Note: the PDK is modified. The flow below ran on ASAP7 with modified .lib files, in which the cells' delays, pin capacitances and power were randomly rescaled. The results are therefore not those of the original ASAP7. The other PDK files (.lef, .gds, wire RC) are unchanged.

===== config.mk =====
export PLATFORM = asap7
export DESIGN_NAME = imem_loader_flat
export DESIGN_NICKNAME = d
export VERILOG_FILES = /design/src/rtl/mips_pkg.sv /design/src/rtl/imem_loader_if.sv /design/src/rtl/imem_loader_word_assembler.sv /design/src/rtl/imem_loader.sv /design/src/flat_wrapper.sv
export SDC_FILE = /design/constraint.sdc
export NUM_CORES = 1
export LEC_CHECK = 0
export ABC_AREA = 1
export BUFFER_PORTS_ARGS = -buffer_cell BUFx2_ASAP7_75t_R
export CAP_MARGIN = 30
export CORE_ASPECT_RATIO = 0.5
export CORE_MARGIN = 1.2
export CORE_UTILIZATION = 50
export CORNER = TC
export DETAILED_ROUTE_END_ITERATION = 8
export GPL_ROUTABILITY_DRIVEN = 1
export GPL_TIMING_DRIVEN = 0
export HOLD_SLACK_MARGIN = 5.0
export PLACE_DENSITY = 0.68
export REMOVE_ABC_BUFFERS = 1
export SLEW_MARGIN = 15
export SYNTH_ARGS = -nofsm -noshare
export SYNTH_HDL_FRONTEND = slang
export SYNTH_SLANG_ARGS = --single-unit
export TC_NLDM_LIB_FILES = /design/modified/asap7sc7p5t_AO_RVT_TT_nldm_211120.lib /design/modified/asap7sc7p5t_INVBUF_RVT_TT_nldm_220122.lib /design/modified/asap7sc7p5t_OA_RVT_TT_nldm_211120.lib /design/modified/asap7sc7p5t_SIMPLE_RVT_TT_nldm_211120.lib /design/modified/asap7sc7p5t_SEQ_RVT_TT_nldm_220123.lib

===== constraint.sdc =====
# times in ps, capacitances in fF
create_clock -name clk -period 1664 [get_ports clk]
set_clock_uncertainty 10 [all_clocks]
set_input_delay 83.2 -clock clk [delete_from_list [all_inputs] [get_ports clk]]
set_output_delay 83.2 -clock clk [all_outputs]
set_load 5 [all_outputs]

===== src/rtl/mips_pkg.sv =====
// Shared loader definitions: FSM state encoding and boot stream format constants.
package mips_pkg;

  // Loader FSM states; CSUM is only reachable when the checksum trailer is built in.
  typedef enum logic [2:0] {
    CNT_HI,
    CNT_LO,
    DATA,
    CSUM,
    DONE,
    ERROR
  } loader_state_t;

  // Stream format: big-endian 16-bit word count, then 4 bytes per word.
  localparam int COUNT_BYTES    = 2;
  localparam int COUNT_W        = 8 * COUNT_BYTES;
  localparam int BYTES_PER_WORD = 4;

  // States in which the loader is willing to take a stream byte.
  function automatic logic accepts_bytes(loader_state_t s);
    return (s == CNT_HI) || (s == CNT_LO) || (s == DATA) || (s == CSUM);
  endfunction

endpackage


===== src/rtl/imem_loader_if.sv =====
// Byte stream input, instruction-memory write port and core hold/status for imem_loader.
interface imem_loader_if #(
  parameter int AW = 32
);
  logic          byte_valid;
  logic [7:0]    byte_data;
  logic          byte_ready;
  logic          imem_we;
  logic [AW-1:0] imem_waddr;
  logic [31:0]   imem_wdata;
  logic          cpu_hold;
  logic          done;
  logic          error;

  // The loader consumes the stream and drives the memory port and status.
  modport loader (
    input  byte_valid, byte_data,
    output byte_ready, imem_we, imem_waddr, imem_wdata, cpu_hold, done, error
  );

  // The byte source / system side.
  modport host (
    output byte_valid, byte_data,
    input  byte_ready, imem_we, imem_waddr, imem_wdata, cpu_hold, done, error
  );
endinterface


===== src/rtl/imem_loader_word_assembler.sv =====
// Packs accepted stream bytes into big-endian 32-bit words (first byte -> [31:24]).
module word_assembler
  import mips_pkg::*;
(
  input  logic        clk,
  input  logic        reset,
  input  logic        byte_en_i,
  input  logic [7:0]  byte_i,
  output logic        word_ready_o,
  output logic [31:0] word_o
);

  localparam int CW = $clog2(BYTES_PER_WORD);
  localparam int SW = 8 * (BYTES_PER_WORD - 1);

  logic [CW-1:0] cnt_q, cnt_d;
  logic [SW-1:0] shift_q, shift_d;

  // Shift in each accepted byte; the counter wraps naturally after the last byte of a word.
  always_comb begin
    cnt_d   = cnt_q;
    shift_d = shift_q;
    if (byte_en_i) begin
      cnt_d   = cnt_q + 1'b1;
      shift_d = {shift_q[SW-9:0], byte_i};
    end
  end

  // Byte counter and shift register.
  always_ff @(posedge clk or posedge reset) begin
    if (reset) begin
      cnt_q   <= '0;
      shift_q <= '0;
    end else begin
      cnt_q   <= cnt_d;
      shift_q <= shift_d;
    end
  end

  // The word is complete in the same cycle its final byte is presented.
  assign word_ready_o = byte_en_i && (cnt_q == CW'(BYTES_PER_WORD - 1));
  assign word_o       = {shift_q, byte_i};

endmodule


===== src/rtl/imem_loader.sv =====
// Boot-time instruction loader: receives a counted big-endian word stream, writes it to
// instruction memory at PC byte addresses and holds the core in reset until complete.
// Optional feature macro: IMEM_LOADER_CHECKSUM_EN adds a trailing XOR checksum byte.
module imem_loader
  import mips_pkg::*;
#(
  parameter int DEPTH = 256,
  parameter int AW    = 32
) (
  input logic          clk,
  input logic          reset,
  imem_loader_if.loader bus
);

  localparam int IW = $clog2(DEPTH + 1);

  loader_state_t      state_q, state_d;
  logic [COUNT_W-1:0] count_q, count_d;
  logic [COUNT_W-1:0] count_eval;
  logic [IW-1:0]      index_q, index_d;
  logic               we_q, we_d;
  logic [AW-1:0]      waddr_q, waddr_d;
  logic [31:0]        wdata_q, wdata_d;
  logic               done_q, done_d;
  logic               error_q, error_d;
  logic               hold_q, hold_d;
  logic               accept;
  logic               asm_en;
  logic               last_word;
  logic               word_ready;
  logic [31:0]        word;
`ifdef IMEM_LOADER_CHECKSUM_EN
  logic [7:0]         csum_q, csum_d;
`endif

  assign bus.byte_ready = accepts_bytes(state_q);
  assign accept         = bus.byte_valid && bus.byte_ready;
  assign asm_en         = accept && (state_q == DATA);

  word_assembler u_asm (
    .clk          (clk),
    .reset        (reset),
    .byte_en_i    (asm_en),
    .byte_i       (bus.byte_data),
    .word_ready_o (word_ready),
    .word_o       (word)
  );

  // Next-state logic: count capture, word writes, terminal decisions and release/error flags.
  always_comb begin
    state_d    = state_q;
    count_d    = count_q;
    index_d    = index_q;
    we_d       = 1'b0;
    waddr_d    = waddr_q;
    wdata_d    = wdata_q;
    count_eval = {count_q[COUNT_W-1:8], bus.byte_data};
    last_word  = (32'(index_q) + 32'd1) == 32'(count_q);
`ifdef IMEM_LOADER_CHECKSUM_EN
    csum_d     = csum_q;
`endif
    case (state_q)
      CNT_HI: begin
        if (accept) begin
          count_d = {bus.byte_data, count_q[COUNT_W-9:0]};
          state_d = CNT_LO;
        end
      end
      CNT_LO: begin
        if (accept) begin
          count_d = count_eval;
          if (count_eval == '0) begin
`ifdef IMEM_LOADER_CHECKSUM_EN
            state_d = CSUM;
`else
            state_d = DONE;
`endif
          end else if (32'(count_eval) > 32'(DEPTH)) begin
            state_d = ERROR;
          end else begin
            state_d = DATA;
          end
        end
      end
      DATA: begin
`ifdef IMEM_LOADER_CHECKSUM_EN
        if (accept) begin
          csum_d = csum_q ^ bus.byte_data;
        end
`endif
        if (word_ready) begin
          we_d    = 1'b1;
          waddr_d = AW'({index_q, 2'b00});
          wdata_d = word;
          index_d = index_q + 1'b1;
          if (last_word) begin
`ifdef IMEM_LOADER_CHECKSUM_EN
            state_d = CSUM;
`else
            state_d = DONE;
`endif
          end
        end
      end
`ifdef IMEM_LOADER_CHECKSUM_EN
      CSUM: begin
        if (accept) begin
          state_d = (bus.byte_data == csum_q) ? DONE : ERROR;
        end
      end
`endif
      default: begin
        state_d = state_q;
      end
    endcase
    // Release waits one cycle behind the final write strobe so the last word lands first.
    done_d  = (state_d == DONE) && !we_d;
    error_d = (state_d == ERROR);
    hold_d  = !done_d;
  end

  // State, counters and registered outputs.
  always_ff @(posedge clk or posedge reset) begin
    if (reset) begin
      state_q <= CNT_HI;
      count_q <= '0;
      index_q <= '0;
      we_q    <= 1'b0;
      waddr_q <= '0;
      wdata_q <= '0;
      done_q  <= 1'b0;
      error_q <= 1'b0;
      hold_q  <= 1'b1;
    end else begin
      state_q <= state_d;
      count_q <= count_d;
      index_q <= index_d;
      we_q    <= we_d;
      waddr_q <= waddr_d;
      wdata_q <= wdata_d;
      done_q  <= done_d;
      error_q <= error_d;
      hold_q  <= hold_d;
    end
  end

`ifdef IMEM_LOADER_CHECKSUM_EN
  // Running XOR of the data bytes of the current image.
  always_ff @(posedge clk or posedge reset) begin
    if (reset) begin
      csum_q <= '0;
    end else begin
      csum_q <= csum_d;
    end
  end
`endif

  assign bus.imem_we    = we_q;
  assign bus.imem_waddr = waddr_q;
  assign bus.imem_wdata = wdata_q;
  assign bus.done       = done_q;
  assign bus.error      = error_q;
  assign bus.cpu_hold   = hold_q;

endmodule


===== src/flat_wrapper.sv =====
// flat-port wrapper written by rule: the top's interface ports become plain ports
module imem_loader_flat import mips_pkg::*;
#(
  parameter int DEPTH = 256,
  parameter int AW    = 32
)
  (clk, reset, bus_byte_valid, bus_byte_data, bus_byte_ready, bus_imem_we, bus_imem_waddr, bus_imem_wdata, bus_cpu_hold, bus_done, bus_error);
  imem_loader_if #(.AW(AW)) bus_i ();
  input logic clk;
  input logic reset;
  input wire logic [$bits(bus_i.byte_valid)-1:0] bus_byte_valid;
  input wire logic [$bits(bus_i.byte_data)-1:0] bus_byte_data;
  output wire logic [$bits(bus_i.byte_ready)-1:0] bus_byte_ready;
  output wire logic [$bits(bus_i.imem_we)-1:0] bus_imem_we;
  output wire logic [$bits(bus_i.imem_waddr)-1:0] bus_imem_waddr;
  output wire logic [$bits(bus_i.imem_wdata)-1:0] bus_imem_wdata;
  output wire logic [$bits(bus_i.cpu_hold)-1:0] bus_cpu_hold;
  output wire logic [$bits(bus_i.done)-1:0] bus_done;
  output wire logic [$bits(bus_i.error)-1:0] bus_error;
  assign bus_i.byte_valid = bus_byte_valid;
  assign bus_i.byte_data = bus_byte_data;
  assign bus_byte_ready = bus_i.byte_ready;
  assign bus_imem_we = bus_i.imem_we;
  assign bus_imem_waddr = bus_i.imem_waddr;
  assign bus_imem_wdata = bus_i.imem_wdata;
  assign bus_cpu_hold = bus_i.cpu_hold;
  assign bus_done = bus_i.done;
  assign bus_error = bus_i.error;
  imem_loader #(.DEPTH(DEPTH), .AW(AW)) u_core (.clk(clk), .reset(reset), .bus(bus_i));
endmodule

===== asap7_excerpts/config.mk =====
# Some lines of asap7/config.mk
# The design's config.mk overrides what is set with ?=.
export DONT_USE_CELLS          = *x1p*_ASAP7* *xp*_ASAP7*
export DONT_USE_CELLS          += SDF* ICG*
export IO_PLACER_H             ?= M4
export IO_PLACER_V             ?= M5
export PLACE_DENSITY ?= 0.60
export MIN_ROUTING_LAYER       ?= M2
export MIN_CLK_ROUTING_LAYER   ?= M4
export MAX_ROUTING_LAYER       ?= M7

===== asap7_excerpts/tech.lef =====
# Some lines of asap7/lef/asap7_tech_1x_201209.lef
LAYER M2
  TYPE ROUTING ;
  DIRECTION HORIZONTAL ;
  WIDTH 0.018 ;
  PITCH 0.045 0.036 ;
END M2
LAYER M3
  TYPE ROUTING ;
  DIRECTION VERTICAL ;
  PITCH 0.036 ;
  WIDTH 0.018 ;
END M3
LAYER M4
  TYPE ROUTING ;
  DIRECTION HORIZONTAL ;
  PITCH 0.048 ;
  WIDTH 0.024 ;
END M4
LAYER M5
  TYPE ROUTING ;
  DIRECTION VERTICAL ;
  PITCH 0.048 ;
  WIDTH 0.024 ;
END M5
LAYER M6
  TYPE ROUTING ;
  DIRECTION HORIZONTAL ;
  PITCH 0.064 ;
  WIDTH 0.032 ;
END M6
LAYER M7
  TYPE ROUTING ;
  DIRECTION VERTICAL ;
  PITCH 0.064 ;
  WIDTH 0.032 ;
  TYPE ROUTING ;
  DIRECTION VERTICAL ;
END M7
# Some lines of asap7/lef/asap7sc7p5t_28_R_1x_220121a.lef
SITE asap7sc7p5t
  CLASS CORE ;
  SIZE 0.054 BY 0.270 ;
END asap7sc7p5t

===== asap7_excerpts/setRC.tcl =====
# Some lines of asap7/setRC.tcl
# Resistance in kohm and capacitance in fF, per um of wire. Final timing uses extracted values instead.
set_layer_rc -layer M2 -resistance 4.62311E-02 -capacitance 1.84542E-01
set_layer_rc -layer M3 -resistance 3.63251E-02 -capacitance 1.53955E-01
set_layer_rc -layer M4 -resistance 2.03083E-02 -capacitance 1.89434E-01
set_layer_rc -layer M5 -resistance 1.93005E-02 -capacitance 1.71593E-01
set_layer_rc -layer M6 -resistance 1.18619E-02 -capacitance 1.76146E-01
set_layer_rc -layer M7 -resistance 1.25311E-02 -capacitance 1.47030E-01
set_wire_rc -signal -resistance 3.23151E-02 -capacitance 1.73323E-01
set_wire_rc -clock -resistance 5.13971E-02 -capacitance 1.44549E-01

===== asap7_excerpts/modified/cells.lib =====
/* modified .lib (not the original values) */
/* An excerpt, not the whole library; the values are the modified ones that the flow read. It holds,
   for a selection of cell families, the type with the most total area after synthesis. Some cells
   of the worst setup path after layout are included. Some of that path's arcs have their delay
   table, with only the index points near the path's slews and loads. Of an arc's conditions, only
   those that set its delay on the path are kept. Further tables are examples, with their first few
   index points only. All files have the units and conditions of the first. Everything else is left
   out. */
/* /design/modified/asap7sc7p5t_AO_RVT_TT_nldm_211120.lib (modified) */
library (asap7sc7p5t_AO_RVT_TT_nldm_211120) {
  delay_model : table_lookup;
  capacitive_load_unit (1,ff);
  leakage_power_unit : "1pW";
  time_unit : "1ps";
  voltage_unit : "1V";
  nom_voltage : 0.7;
  lu_table_template (delay_template_7x7_x1) {
    variable_1 : input_net_transition;
    variable_2 : total_output_net_capacitance;
  }
  power_lut_template (power_template_7x7_x1) {
    variable_1 : input_transition_time;
    variable_2 : total_output_net_capacitance;
  }
  cell (AO21x1_ASAP7_75t_R) {
    area : 0.08748;
    leakage_power () {
      value : 115.266;
    }
    pin (Y) {
      direction : output;
      function : "(A1 * A2) + (B)";
      internal_power () {
        related_pin : "B";
        when : "(!A1 * !A2)";
        rise_power (power_template_7x7_x1) {
          index_1 ("5, 10");
          index_2 ("0.72, 1.44, 2.88");
          values ( \
            "0.0960184, 0.0998697, 0.103023", \
            "0.0920664, 0.0957001, 0.0989691" \
          );
        }
      }
    }
    pin (A1) {
      direction : input;
      capacitance : 0.44482;
    }
    pin (A2) {
      direction : input;
      capacitance : 0.456016;
    }
    pin (B) {
      direction : input;
      capacitance : 0.45659;
    }
  }
  cell (AOI21x1_ASAP7_75t_R) {
    area : 0.11664;
    pin (Y) {
      direction : output;
      function : "(!A1 * !B) + (!A2 * !B)";
      timing () {
        related_pin : "B";
        timing_sense : negative_unate;
        timing_type : combinational;
        when : "(A1 * !A2)";
        cell_fall (delay_template_7x7_x1) {
          index_1 ("20, 40");
          index_2 ("0.36, 0.72");
          values ( \
            "8.64548, 10.0689", \
            "11.2827, 13.2021" \
          );
        }
      }
    }
    pin (A1) {
      direction : input;
      capacitance : 0.890016;
    }
    pin (A2) {
      direction : input;
      capacitance : 0.770631;
    }
    pin (B) {
      direction : input;
      capacitance : 0.907496;
    }
  }
}
/* /design/modified/asap7sc7p5t_INVBUF_RVT_TT_nldm_220122.lib (modified) */
library (asap7sc7p5t_INVBUF_RVT_TT_nldm_211120) {
  lu_table_template (delay_template_7x7_x1) {
    variable_1 : input_net_transition;
    variable_2 : total_output_net_capacitance;
  }
  cell (BUFx2_ASAP7_75t_R) {
    area : 0.0729;
    leakage_power () {
      value : 118.691;
    }
    pin (Y) {
      direction : output;
      function : "A";
    }
    pin (A) {
      direction : input;
      capacitance : 0.480851;
    }
  }
  cell (BUFx6f_ASAP7_75t_R) {
    area : 0.1458;
    pin (Y) {
      direction : output;
      function : "A";
      timing () {
        related_pin : "A";
        timing_sense : positive_unate;
        timing_type : combinational;
        cell_rise (delay_template_7x7_x1) {
          index_1 ("40, 80, 160");
          index_2 ("2.88, 5.76, 11.52");
          values ( \
            "23.7219, 26.1031, 30.2191", \
            "30.247, 32.7399, 36.9276", \
            "38.8084, 41.5697, 45.9706" \
          );
        }
      }
    }
    pin (A) {
      direction : input;
      capacitance : 1.08258;
    }
  }
  cell (INVx1_ASAP7_75t_R) {
    area : 0.04374;
    leakage_power () {
      value : 47.0661;
    }
    pin (Y) {
      direction : output;
      function : "!A";
      timing () {
        related_pin : "A";
        timing_sense : negative_unate;
        timing_type : combinational;
        cell_rise (delay_template_7x7_x1) {
          index_1 ("5, 10, 20");
          index_2 ("0.72, 1.44");
          values ( \
            "8.91022, 12.6952", \
            "11.2222, 14.9845", \
            "14.9552, 19.6965" \
          );
        }
      }
    }
    pin (A) {
      direction : input;
      capacitance : 0.607529;
    }
  }
}
/* /design/modified/asap7sc7p5t_OA_RVT_TT_nldm_211120.lib (modified) */
library (asap7sc7p5t_OA_RVT_TT_nldm_211120) {
  lu_table_template (delay_template_7x7_x1) {
    variable_1 : input_net_transition;
    variable_2 : total_output_net_capacitance;
  }
  cell (OAI21x1_ASAP7_75t_R) {
    area : 0.11664;
    leakage_power () {
      value : 119.072;
    }
    pin (Y) {
      direction : output;
      function : "(!A1 * !A2) + (!B)";
      timing () {
        related_pin : "A1";
        timing_sense : negative_unate;
        timing_type : combinational;
        cell_rise (delay_template_7x7_x1) {
          index_1 ("5, 10");
          index_2 ("0.72, 1.44");
          values ( \
            "9.40176, 11.9951", \
            "10.7822, 13.4016" \
          );
        }
      }
    }
    pin (A1) {
      direction : input;
      capacitance : 1.1124;
    }
    pin (A2) {
      direction : input;
      capacitance : 0.952497;
    }
    pin (B) {
      direction : input;
      capacitance : 1.25069;
    }
  }
}
/* /design/modified/asap7sc7p5t_SIMPLE_RVT_TT_nldm_211120.lib (modified) */
library (asap7sc7p5t_SIMPLE_RVT_TT_nldm_211120) {
  lu_table_template (delay_template_7x7_x1) {
    variable_1 : input_net_transition;
    variable_2 : total_output_net_capacitance;
  }
  power_lut_template (power_template_7x7_x1) {
    variable_1 : input_transition_time;
    variable_2 : total_output_net_capacitance;
  }
  cell (AND3x1_ASAP7_75t_R) {
    area : 0.08748;
    leakage_power () {
      value : 68.5168;
    }
    pin (Y) {
      direction : output;
      function : "(A * B * C)";
      timing () {
        related_pin : "B";
        timing_sense : positive_unate;
        timing_type : combinational;
        cell_fall (delay_template_7x7_x1) {
          index_1 ("5, 10, 20");
          index_2 ("0.72, 1.44");
          values ( \
            "11.0363, 13.0602", \
            "12.4337, 14.4661", \
            "15.0163, 17.0533" \
          );
        }
      }
      internal_power () {
        related_pin : "C";
        rise_power (power_template_7x7_x1) {
          index_1 ("5, 10");
          index_2 ("0.72, 1.44");
          values ( \
            "0.0807658, 0.084289", \
            "0.0781099, 0.0814716" \
          );
        }
      }
    }
    pin (A) {
      direction : input;
      capacitance : 0.483599;
    }
    pin (B) {
      direction : input;
      capacitance : 0.453472;
    }
    pin (C) {
      direction : input;
      capacitance : 0.452878;
    }
  }
  cell (NAND2x1_ASAP7_75t_R) {
    area : 0.08748;
    leakage_power () {
      value : 122.256;
    }
    pin (Y) {
      direction : output;
      function : "(!A) + (!B)";
      timing () {
        related_pin : "A";
        timing_sense : negative_unate;
        timing_type : combinational;
        cell_rise (delay_template_7x7_x1) {
          index_1 ("20, 40");
          index_2 ("0.72, 1.44, 2.88");
          values ( \
            "13.5456, 16.1289, 21.1458", \
            "18.3451, 21.7755, 27.6449" \
          );
        }
      }
      timing () {
        related_pin : "B";
        timing_sense : negative_unate;
        timing_type : combinational;
        cell_rise (delay_template_7x7_x1) {
          index_1 ("5, 10, 20, 40, 80");
          index_2 ("0.72, 1.44, 2.88, 5.76, 11.52, 23.04");
          values ( \
            "7.24034, 9.87504, 14.9159, 24.7895, 44.3742, 83.4478", \
            "8.73932, 11.325, 16.3764, 26.3093, 45.9169, 84.9718", \
            "11.4452, 14.4307, 19.4803, 29.3693, 49.0946, 88.1233", \
            "15.2873, 19.3606, 25.7021, 35.9619, 55.5575, 94.8339", \
            "20.7713, 26.399, 34.99, 48.059, 68.2745, 107.182" \
          );
        }
      }
    }
    pin (A) {
      direction : input;
      capacitance : 0.960478;
    }
    pin (B) {
      direction : input;
      capacitance : 0.960621;
    }
  }
  cell (NOR2x1_ASAP7_75t_R) {
    area : 0.08748;
    leakage_power () {
      value : 110.785;
    }
    pin (Y) {
      direction : output;
      function : "(!A * !B)";
      timing () {
        related_pin : "A";
        timing_sense : negative_unate;
        timing_type : combinational;
        cell_fall (delay_template_7x7_x1) {
          index_1 ("20, 40");
          index_2 ("1.44, 2.88, 5.76");
          values ( \
            "16.7553, 21.7231, 31.2769", \
            "22.4297, 28.6263, 38.5403" \
          );
        }
      }
    }
    pin (A) {
      direction : input;
      capacitance : 0.841142;
    }
    pin (B) {
      direction : input;
      capacitance : 0.854431;
    }
  }
  cell (OR3x1_ASAP7_75t_R) {
    area : 0.08748;
    leakage_power () {
      value : 132.374;
    }
    pin (Y) {
      direction : output;
      function : "(A) + (B) + (C)";
      timing () {
        related_pin : "A";
        timing_sense : positive_unate;
        timing_type : combinational;
        cell_rise (delay_template_7x7_x1) {
          index_1 ("5, 10, 20");
          index_2 ("0.72, 1.44");
          values ( \
            "9.44634, 11.6191", \
            "10.6361, 12.8048", \
            "12.6773, 14.8513" \
          );
        }
      }
    }
    pin (A) {
      direction : input;
      capacitance : 0.473207;
    }
    pin (B) {
      direction : input;
      capacitance : 0.44245;
    }
    pin (C) {
      direction : input;
      capacitance : 0.442678;
    }
  }
  cell (TIEHIx1_ASAP7_75t_R) {
    area : 0.04374;
    leakage_power () {
      value : 0.640088;
    }
    pin (H) {
      direction : output;
      function : "1";
    }
  }
  cell (XNOR2x2_ASAP7_75t_R) {
    area : 0.16038;
    leakage_power () {
      value : 267.287;
    }
    pin (Y) {
      direction : output;
      function : "(A * B) + (!A * !B)";
      timing () {
        related_pin : "A";
        timing_sense : positive_unate;
        timing_type : combinational;
        when : "B";
        cell_rise (delay_template_7x7_x1) {
          index_1 ("5, 10");
          index_2 ("1.44, 2.88, 5.76");
          values ( \
            "21.6738, 25.3315, 31.6131", \
            "22.8165, 26.4738, 32.7566" \
          );
        }
      }
    }
    pin (A) {
      direction : input;
      capacitance : 0.768397;
    }
    pin (B) {
      direction : input;
      capacitance : 0.742875;
    }
  }
}
/* /design/modified/asap7sc7p5t_SEQ_RVT_TT_nldm_220123.lib (modified) */
library (asap7sc7p5t_SEQ_RVT_TT_nldm_220123) {
  lu_table_template (delay_template_7x7) {
    variable_1 : input_net_transition;
    variable_2 : total_output_net_capacitance;
  }
  power_lut_template (passive_power_template_7x1) {
    variable_1 : input_transition_time;
  }
  cell (DFFASRHQNx1_ASAP7_75t_R) {
    area : 0.37908;
    leakage_power () {
      value : 279.898;
    }
    pin (QN) {
      direction : output;
      function : "IQN";
      timing () {
        related_pin : "CLK";
        timing_sense : non_unate;
        timing_type : rising_edge;
        cell_fall (delay_template_7x7) {
          index_1 ("20, 40");
          index_2 ("1.44, 2.88, 5.76");
          values ( \
            "64.4812, 73.7523, 87.4525", \
            "70.2595, 79.5334, 93.2376" \
          );
        }
      }
    }
    pin (CLK) {
      direction : input;
      capacitance : 0.546221;
      internal_power () {
        when : "(!D * !RESETN * !SETN * !QN)";
        rise_power (passive_power_template_7x1) {
          index_1 ("5, 10");
          values ( \
            "0.37382, 0.369751" \
          );
        }
      }
    }
    pin (D) {
      direction : input;
      capacitance : 0.662781;
    }
    pin (RESETN) {
      direction : input;
      capacitance : 0.872952;
    }
    pin (SETN) {
      direction : input;
      capacitance : 1.27375;
    }
    ff (IQN,IQNN) {
      clear : "!SETN";
      clocked_on : "CLK";
      next_state : "!D";
      preset : "!RESETN";
    }
  }
}

Results with the modified .lib:
* Cells and area after synthesis, for the excerpt's cell types
** Cells by type
- DFFASRHQNx1 :: number 99, area of all instances 37.529 µm²
- AO21x1 :: number 88, area of all instances 7.698 µm²
- AND3x1 :: number 84, area of all instances 7.348 µm²
- INVx1 :: number 88, area of all instances 3.849 µm²
- BUFx2 :: number 46, area of all instances 3.353 µm²
- AOI21x1 :: number 19, area of all instances 2.216 µm²
- NOR2x1 :: number 25, area of all instances 2.187 µm²
- OAI21x1 :: number 18, area of all instances 2.100 µm²
- NAND2x1 :: number 21, area of all instances 1.837 µm²
- OR3x1 :: number 10, area of all instances 0.875 µm²
- BUFx6f :: number 5, area of all instances 0.729 µm²
- XNOR2x2 :: number 2, area of all instances 0.321 µm²
- TIEHIx1 :: number 1, area of all instances 0.044 µm²
- types not in the excerpt (18) :: number 43, area of all instances 5.030 µm²
- total :: number 549, area of all instances 75.116 µm²

* Cell delays on the worst setup path of the routed design
Loads are pin plus wire capacitance. Wire resistance can move a delay away from a plain table lookup.
** Launch
- Path type :: reg2reg
- Clock arrival at the launching flip-flop :: 63.7 ps
** Arc by arc
- DFFASRHQNx1 :: arc CLK -> QN, edges rise -> fall, wire delay to the input 0.0 ps, input slew 30.6 ps, load 5.27 fF, arc delay 87.9 ps, output arrival 151.6 ps
- NAND2x1 :: arc B -> Y, edges fall -> rise, wire delay to the input 0.2 ps, input slew 56.7 ps, load 2.85 fF, arc delay 29.3 ps, output arrival 181.2 ps
- NOR2x1 :: arc A -> Y, edges rise -> fall, wire delay to the input 0.3 ps, input slew 33.9 ps, load 4.68 fF, arc delay 32.1 ps, output arrival 213.6 ps
- BUFx6f :: arc A -> Y, edges fall -> fall, wire delay to the input 0.3 ps, input slew 42.6 ps, load 9.83 fF, arc delay 30.5 ps, output arrival 244.4 ps
- BUFx6f :: arc A -> Y, edges fall -> fall, wire delay to the input 0.8 ps, input slew 18.4 ps, load 11.14 fF, arc delay 23.4 ps, output arrival 268.7 ps
- NAND2x1 :: arc B -> Y, edges fall -> rise, wire delay to the input 3.3 ps, input slew 21.3 ps, load 13.09 fF, arc delay 53.4 ps, output arrival 325.4 ps
- BUFx6f :: arc A -> Y, edges rise -> rise, wire delay to the input 1.1 ps, input slew 110.2 ps, load 11.30 fF, arc delay 38.7 ps, output arrival 365.2 ps
- BUFx12 :: arc A -> Y, edges rise -> rise, wire delay to the input 0.3 ps, input slew 24.3 ps, load 14.26 fF, arc delay 28.6 ps, output arrival 394.1 ps
- AOI21x1 :: arc B -> Y, edges rise -> fall, wire delay to the input 6.1 ps, input slew 27.0 ps, load 0.53 fF, arc delay 10.3 ps, output arrival 410.5 ps
- AND3x1 :: arc B -> Y, edges fall -> fall, wire delay to the input 0.0 ps, input slew 11.6 ps, load 1.10 fF, arc delay 13.9 ps, output arrival 424.5 ps
- NAND2x1 :: arc B -> Y, edges fall -> rise, wire delay to the input 0.1 ps, input slew 8.3 ps, load 0.95 fF, arc delay 9.0 ps, output arrival 433.6 ps
- NOR2x1 :: arc B -> Y, edges rise -> fall, wire delay to the input 0.1 ps, input slew 13.6 ps, load 0.88 fF, arc delay 10.8 ps, output arrival 444.5 ps
- AOI21x1 :: arc A2 -> Y, edges fall -> rise, wire delay to the input 0.1 ps, input slew 14.1 ps, load 3.10 fF, arc delay 20.4 ps, output arrival 464.9 ps
- AOI21x1 :: arc A2 -> Y, edges rise -> fall, wire delay to the input 0.5 ps, input slew 32.7 ps, load 1.43 fF, arc delay 14.4 ps, output arrival 479.8 ps
- NAND2x1 :: arc A -> Y, edges fall -> rise, wire delay to the input 0.1 ps, input slew 23.4 ps, load 0.72 fF, arc delay 14.3 ps, output arrival 494.3 ps
** At the end point
- Arrival :: 494.3 ps
- Data required time :: 1704.3 ps
- Slack :: 1210.0 ps

Results with the modified .lib:
==> impl_metrics.csv <==
group,metric,value,unit
outcome,status,"finished, final reports clean",
synth,ys.warnings.count,1,
route,drt_iter0_drc,135,
timing,rsz0062_at_grt,"no",
pwr,power,0.0001090,W
grt,grt_pass1_wl,2226,um
route,drc_errors,0,
clock_network,htreeDepth,3,
layout,area_growth,15.24,%
route,routed_wl,1382,um
clock_network,cts_tree,"done",
timing,slew-limit-headroom,40.96,%
setup_path,r2r-start,"u_core.state_q[2]",
timing,finalHoldViolCount,0,
timing,tns,0,ps
clock_network,clkTransAtPathRegs,34,ps
timing,fmax,2.202,GHz
setup_path,start_kind,"flop",
placement,io_buffers,56,
pwr,switchingPower,0.00003415,W
grt,m4_usage,2.480,%
die,ios,80,
clock_network,hold_buffers,0,
synth,ys_seq_area_share,49.96,%
setup_path,r2r_end,"u_core.bus.cpu_hold",
die,die_x,19.73,um
setup_path,critPathKind,"reg2reg",
clock_network,root_buffer,"BUFx4",
pwr,p_leak,64.85,nW
grt,grt_max_degree,42,
placement,placed_cells,741,
grt,grt_overflow,0,
pwr,netSwitchingFraction,31.35,%
grt,track_usage,7.810,%
timing,setup_viol,0,
synth,syn_area,75.12,um2
layout,fin_nets,703,
timing,whs,25.60,ps
timing,period_needed,454.0,ps
die,core_area,144.6,um2
clock_network,clockBufferDepth,2,
route,viasPerCell,6.781,
synth,postSynthCellCount,549,
pwr,combPwrFrac,6.0,%
flow_run,drv_cap,0,
placement,hpwl,981.2,um
setup_path,reg2reg_depth,14,
placement,pre_cts_ws,1178,ps
route,wl_per_cell,1.823,um
grt,grt_pass1_vias,4514,
clock_network,cts_made_buffers,9,
die,start_util,51.94,%
synth,postSynthAreaPerCell,0.1368,um2
pwr,p_int,0.00007473,W
route,drt_first_pass_iters,4,
timing,timing.final.crit_share,27.29,%
setup_path,cp.arrival,494,ps
worst_hold_path,hp-class,"in2async",
layout,drive_gt1_share,15.37,%
clock_network,numClockSinks,99,
layout,nFillCells,826,
die,die_area,218.4,um2
setup_path,rrSetupSlack,1210,ps
setup_path,end_kind,"flop",
layout,diodes,0,
pwr,clock_power_share,41.4,%
placement,gp_congestion,0.5649,
synth,ys_seq_elements,99,
pwr,seq_power_share,52.6,%
timing,slew_viol_final,0,
layout,fin_cells,758,
die,rows,31,
clock_network,clkLatencyLatePin,65,ps
synth,synth.distinct_cells,31,
die,die_h,11.07,um
timing,max_slew.worst_pin.slew,188.9,ps
grt,grt-busiest-layer,"M2",
timing,fin_ws,1210,ps
pwr,powerDensity,1259,nW/um2
setup_path,required,1704,ps
grt,grtUsagem3,14.14,%
clock_network,postCtsSetupBuffers,0,
clock_network,cts_resized,0,
route,num_vias,5140,
pwr,vdd_ir_drop_max,0.5364,mV
route,antenna_left,0,
grt,use_m2,20.02,%
setup_path,cp_max_fo,20,
Yosys cell counts, drive strengths merged:
master / count / share of area (%)
DFFASRHQN: 99 / 50
INV: 94 / 5.6
AO21: 88 / 10
AND3: 85 / 10
BUF: 53 / 5.7
NOR2: 27 / 3.3
NAND2: 22 / 2.6
AOI21: 19 / 3.0
OAI21: 18 / 2.8
OR3: 10 / 1.2
AND2: 9 / 1.1
NAND3: 7 / 1.5
OR4: 5 / 0.68
XOR2: 3 / 0.66
AOI211: 2 / 0.47
OR2: 2 / 0.35
XNOR2: 2 / 0.43
AND4: 1 / 0.14
OA21: 1 / 0.14
TIEHI: 1 / 0.058
TIELO: 1 / 0.058
cell families (layout without fill, tap and decap cells):
kind of cell,after synthesis,in the layout,synth area share [%]
and+or+nand+nor,168,168,20.94
buffers and inverters,147,174,11.30
AOI/OAI and AO/OA,128,128,16.60
DFF,99,99,49.96
xor gates and xnor gates,5,5,1.087
other,2,122,0.1165
power groups by stage:
| stage | clock network [W] | registers, W | logic, W |
|---|---|---|---|
| 3_5_place_dp | 0 | 0.0000594 | 0.00000648 |
| 5_1_grt | 0.0000476 | 0.0000572 | 0.00000702 |
| 4_1_cts | 0.0000458 | 0.0000573 | 0.00000649 |
| 2_1_floorplan | 0 | 0.0000596 | 0.00000492 |
| 3_3_place_gp | 0 | 0.0000596 | 0.00000596 |
| 6_report | 0.0000451 | 0.0000573 | 0.00000658 |
metrics by stage:
stage | util [%] | instance area [um2]
floorplan | - | 76.08
detailed placement | 57.71 | 83.47
CTS | 59.61 | 86.21
global placement | 56.67 | 81.97
global route | 59.85 | 86.56
finish | 59.85 | 86.56
final cells by class:
class / instances / area [um2] / share of cell area, %
repair buffers: 65 / 5.890 / 6.805
well taps: 62 / 1.808 / 2.089
clock buffers: 10 / 1.356 / 1.566
tie cells: 122 / 5.336 / 6.165
clock inverters: 5 / 1.385 / 1.600
multi-input cells: 301 / 29.01 / 33.52
inverters: 94 / 4.243 / 4.901
flip-flops and latches: 99 / 37.53 / 43.36
cells in the final DEF (no fill, tap or decap), types with 7 or more instances in the layout:
master | Yosys | routed
AND2x2 | 8 | 8
AND3x1 | 84 | 84
AO21x1 | 88 | 88
AOI21x1 | 19 | 19
BUFx2 | 46 | 56
BUFx4 | 0 | 9
DFFASRHQNx1 | 99 | 99
INVx1 | 88 | 87
NAND2x1 | 21 | 21
NAND3x1 | 7 | 7
NOR2x1 | 25 | 25
OAI21x1 | 18 | 18
OR3x1 | 10 | 10
TIEHIx1 | 1 | 99
TIELOx1 | 1 | 23
worst max-delay path, stage by stage, from the launching register on:
cell,delay [ps]
DFFASRHQNx1,88
NAND2x1,29
NOR2x1,32
BUFx6f,31
BUFx6f,23
NAND2x1,53
BUFx6f,39
BUFx12,29
AOI21x1,10
AND3x1,14
NAND2x1,9
NOR2x1,11
AOI21x1,20
AOI21x1,14
NAND2x1,14
worst max path at each step:
stage	from	end	slack, ps	depth (start not counted)
after floorplan	reset	u_core.bus.cpu_hold	993	1
after global placement	reset	u_core.bus.cpu_hold	841	2
after detailed placement	u_core.u_asm.cnt_q[0]	u_core.bus.cpu_hold	1178	11
after CTS	u_core.u_asm.cnt_q[1]	u_core.bus.cpu_hold	1177	11
after global routing	u_core.state_q[2]	u_core.bus.cpu_hold	1185	14
final	u_core.state_q[2]	u_core.bus.cpu_hold	1210	14
routing by layer:
metal / wire length, um / vias up / part of all wire, %
M1: - / 1907 / -
M2: 567 / 2874 / 41
M3: 626 / 312 / 45
M4: 149 / 47 / 11
M5: 38 / 0 / 2.7
M6: 0 / 0 / 0
M7: 0 / - / 0
sequential cells by signal (all words and copies together) (netlist names):
name and cells:
u_core.count_q 16, u_core.index_q 9, u_core.bus.done 1, u_core.bus.error 1
u_core.bus.imem_we 1, u_core.bus.imem_wdata 32, u_core.u_asm.shift_q 24, u_core.u_asm.cnt_q 2
u_core.bus.imem_waddr 9, u_core.bus.cpu_hold 1, u_core.state_q 3
Note: power is estimated with default switching activity, not from simulation.
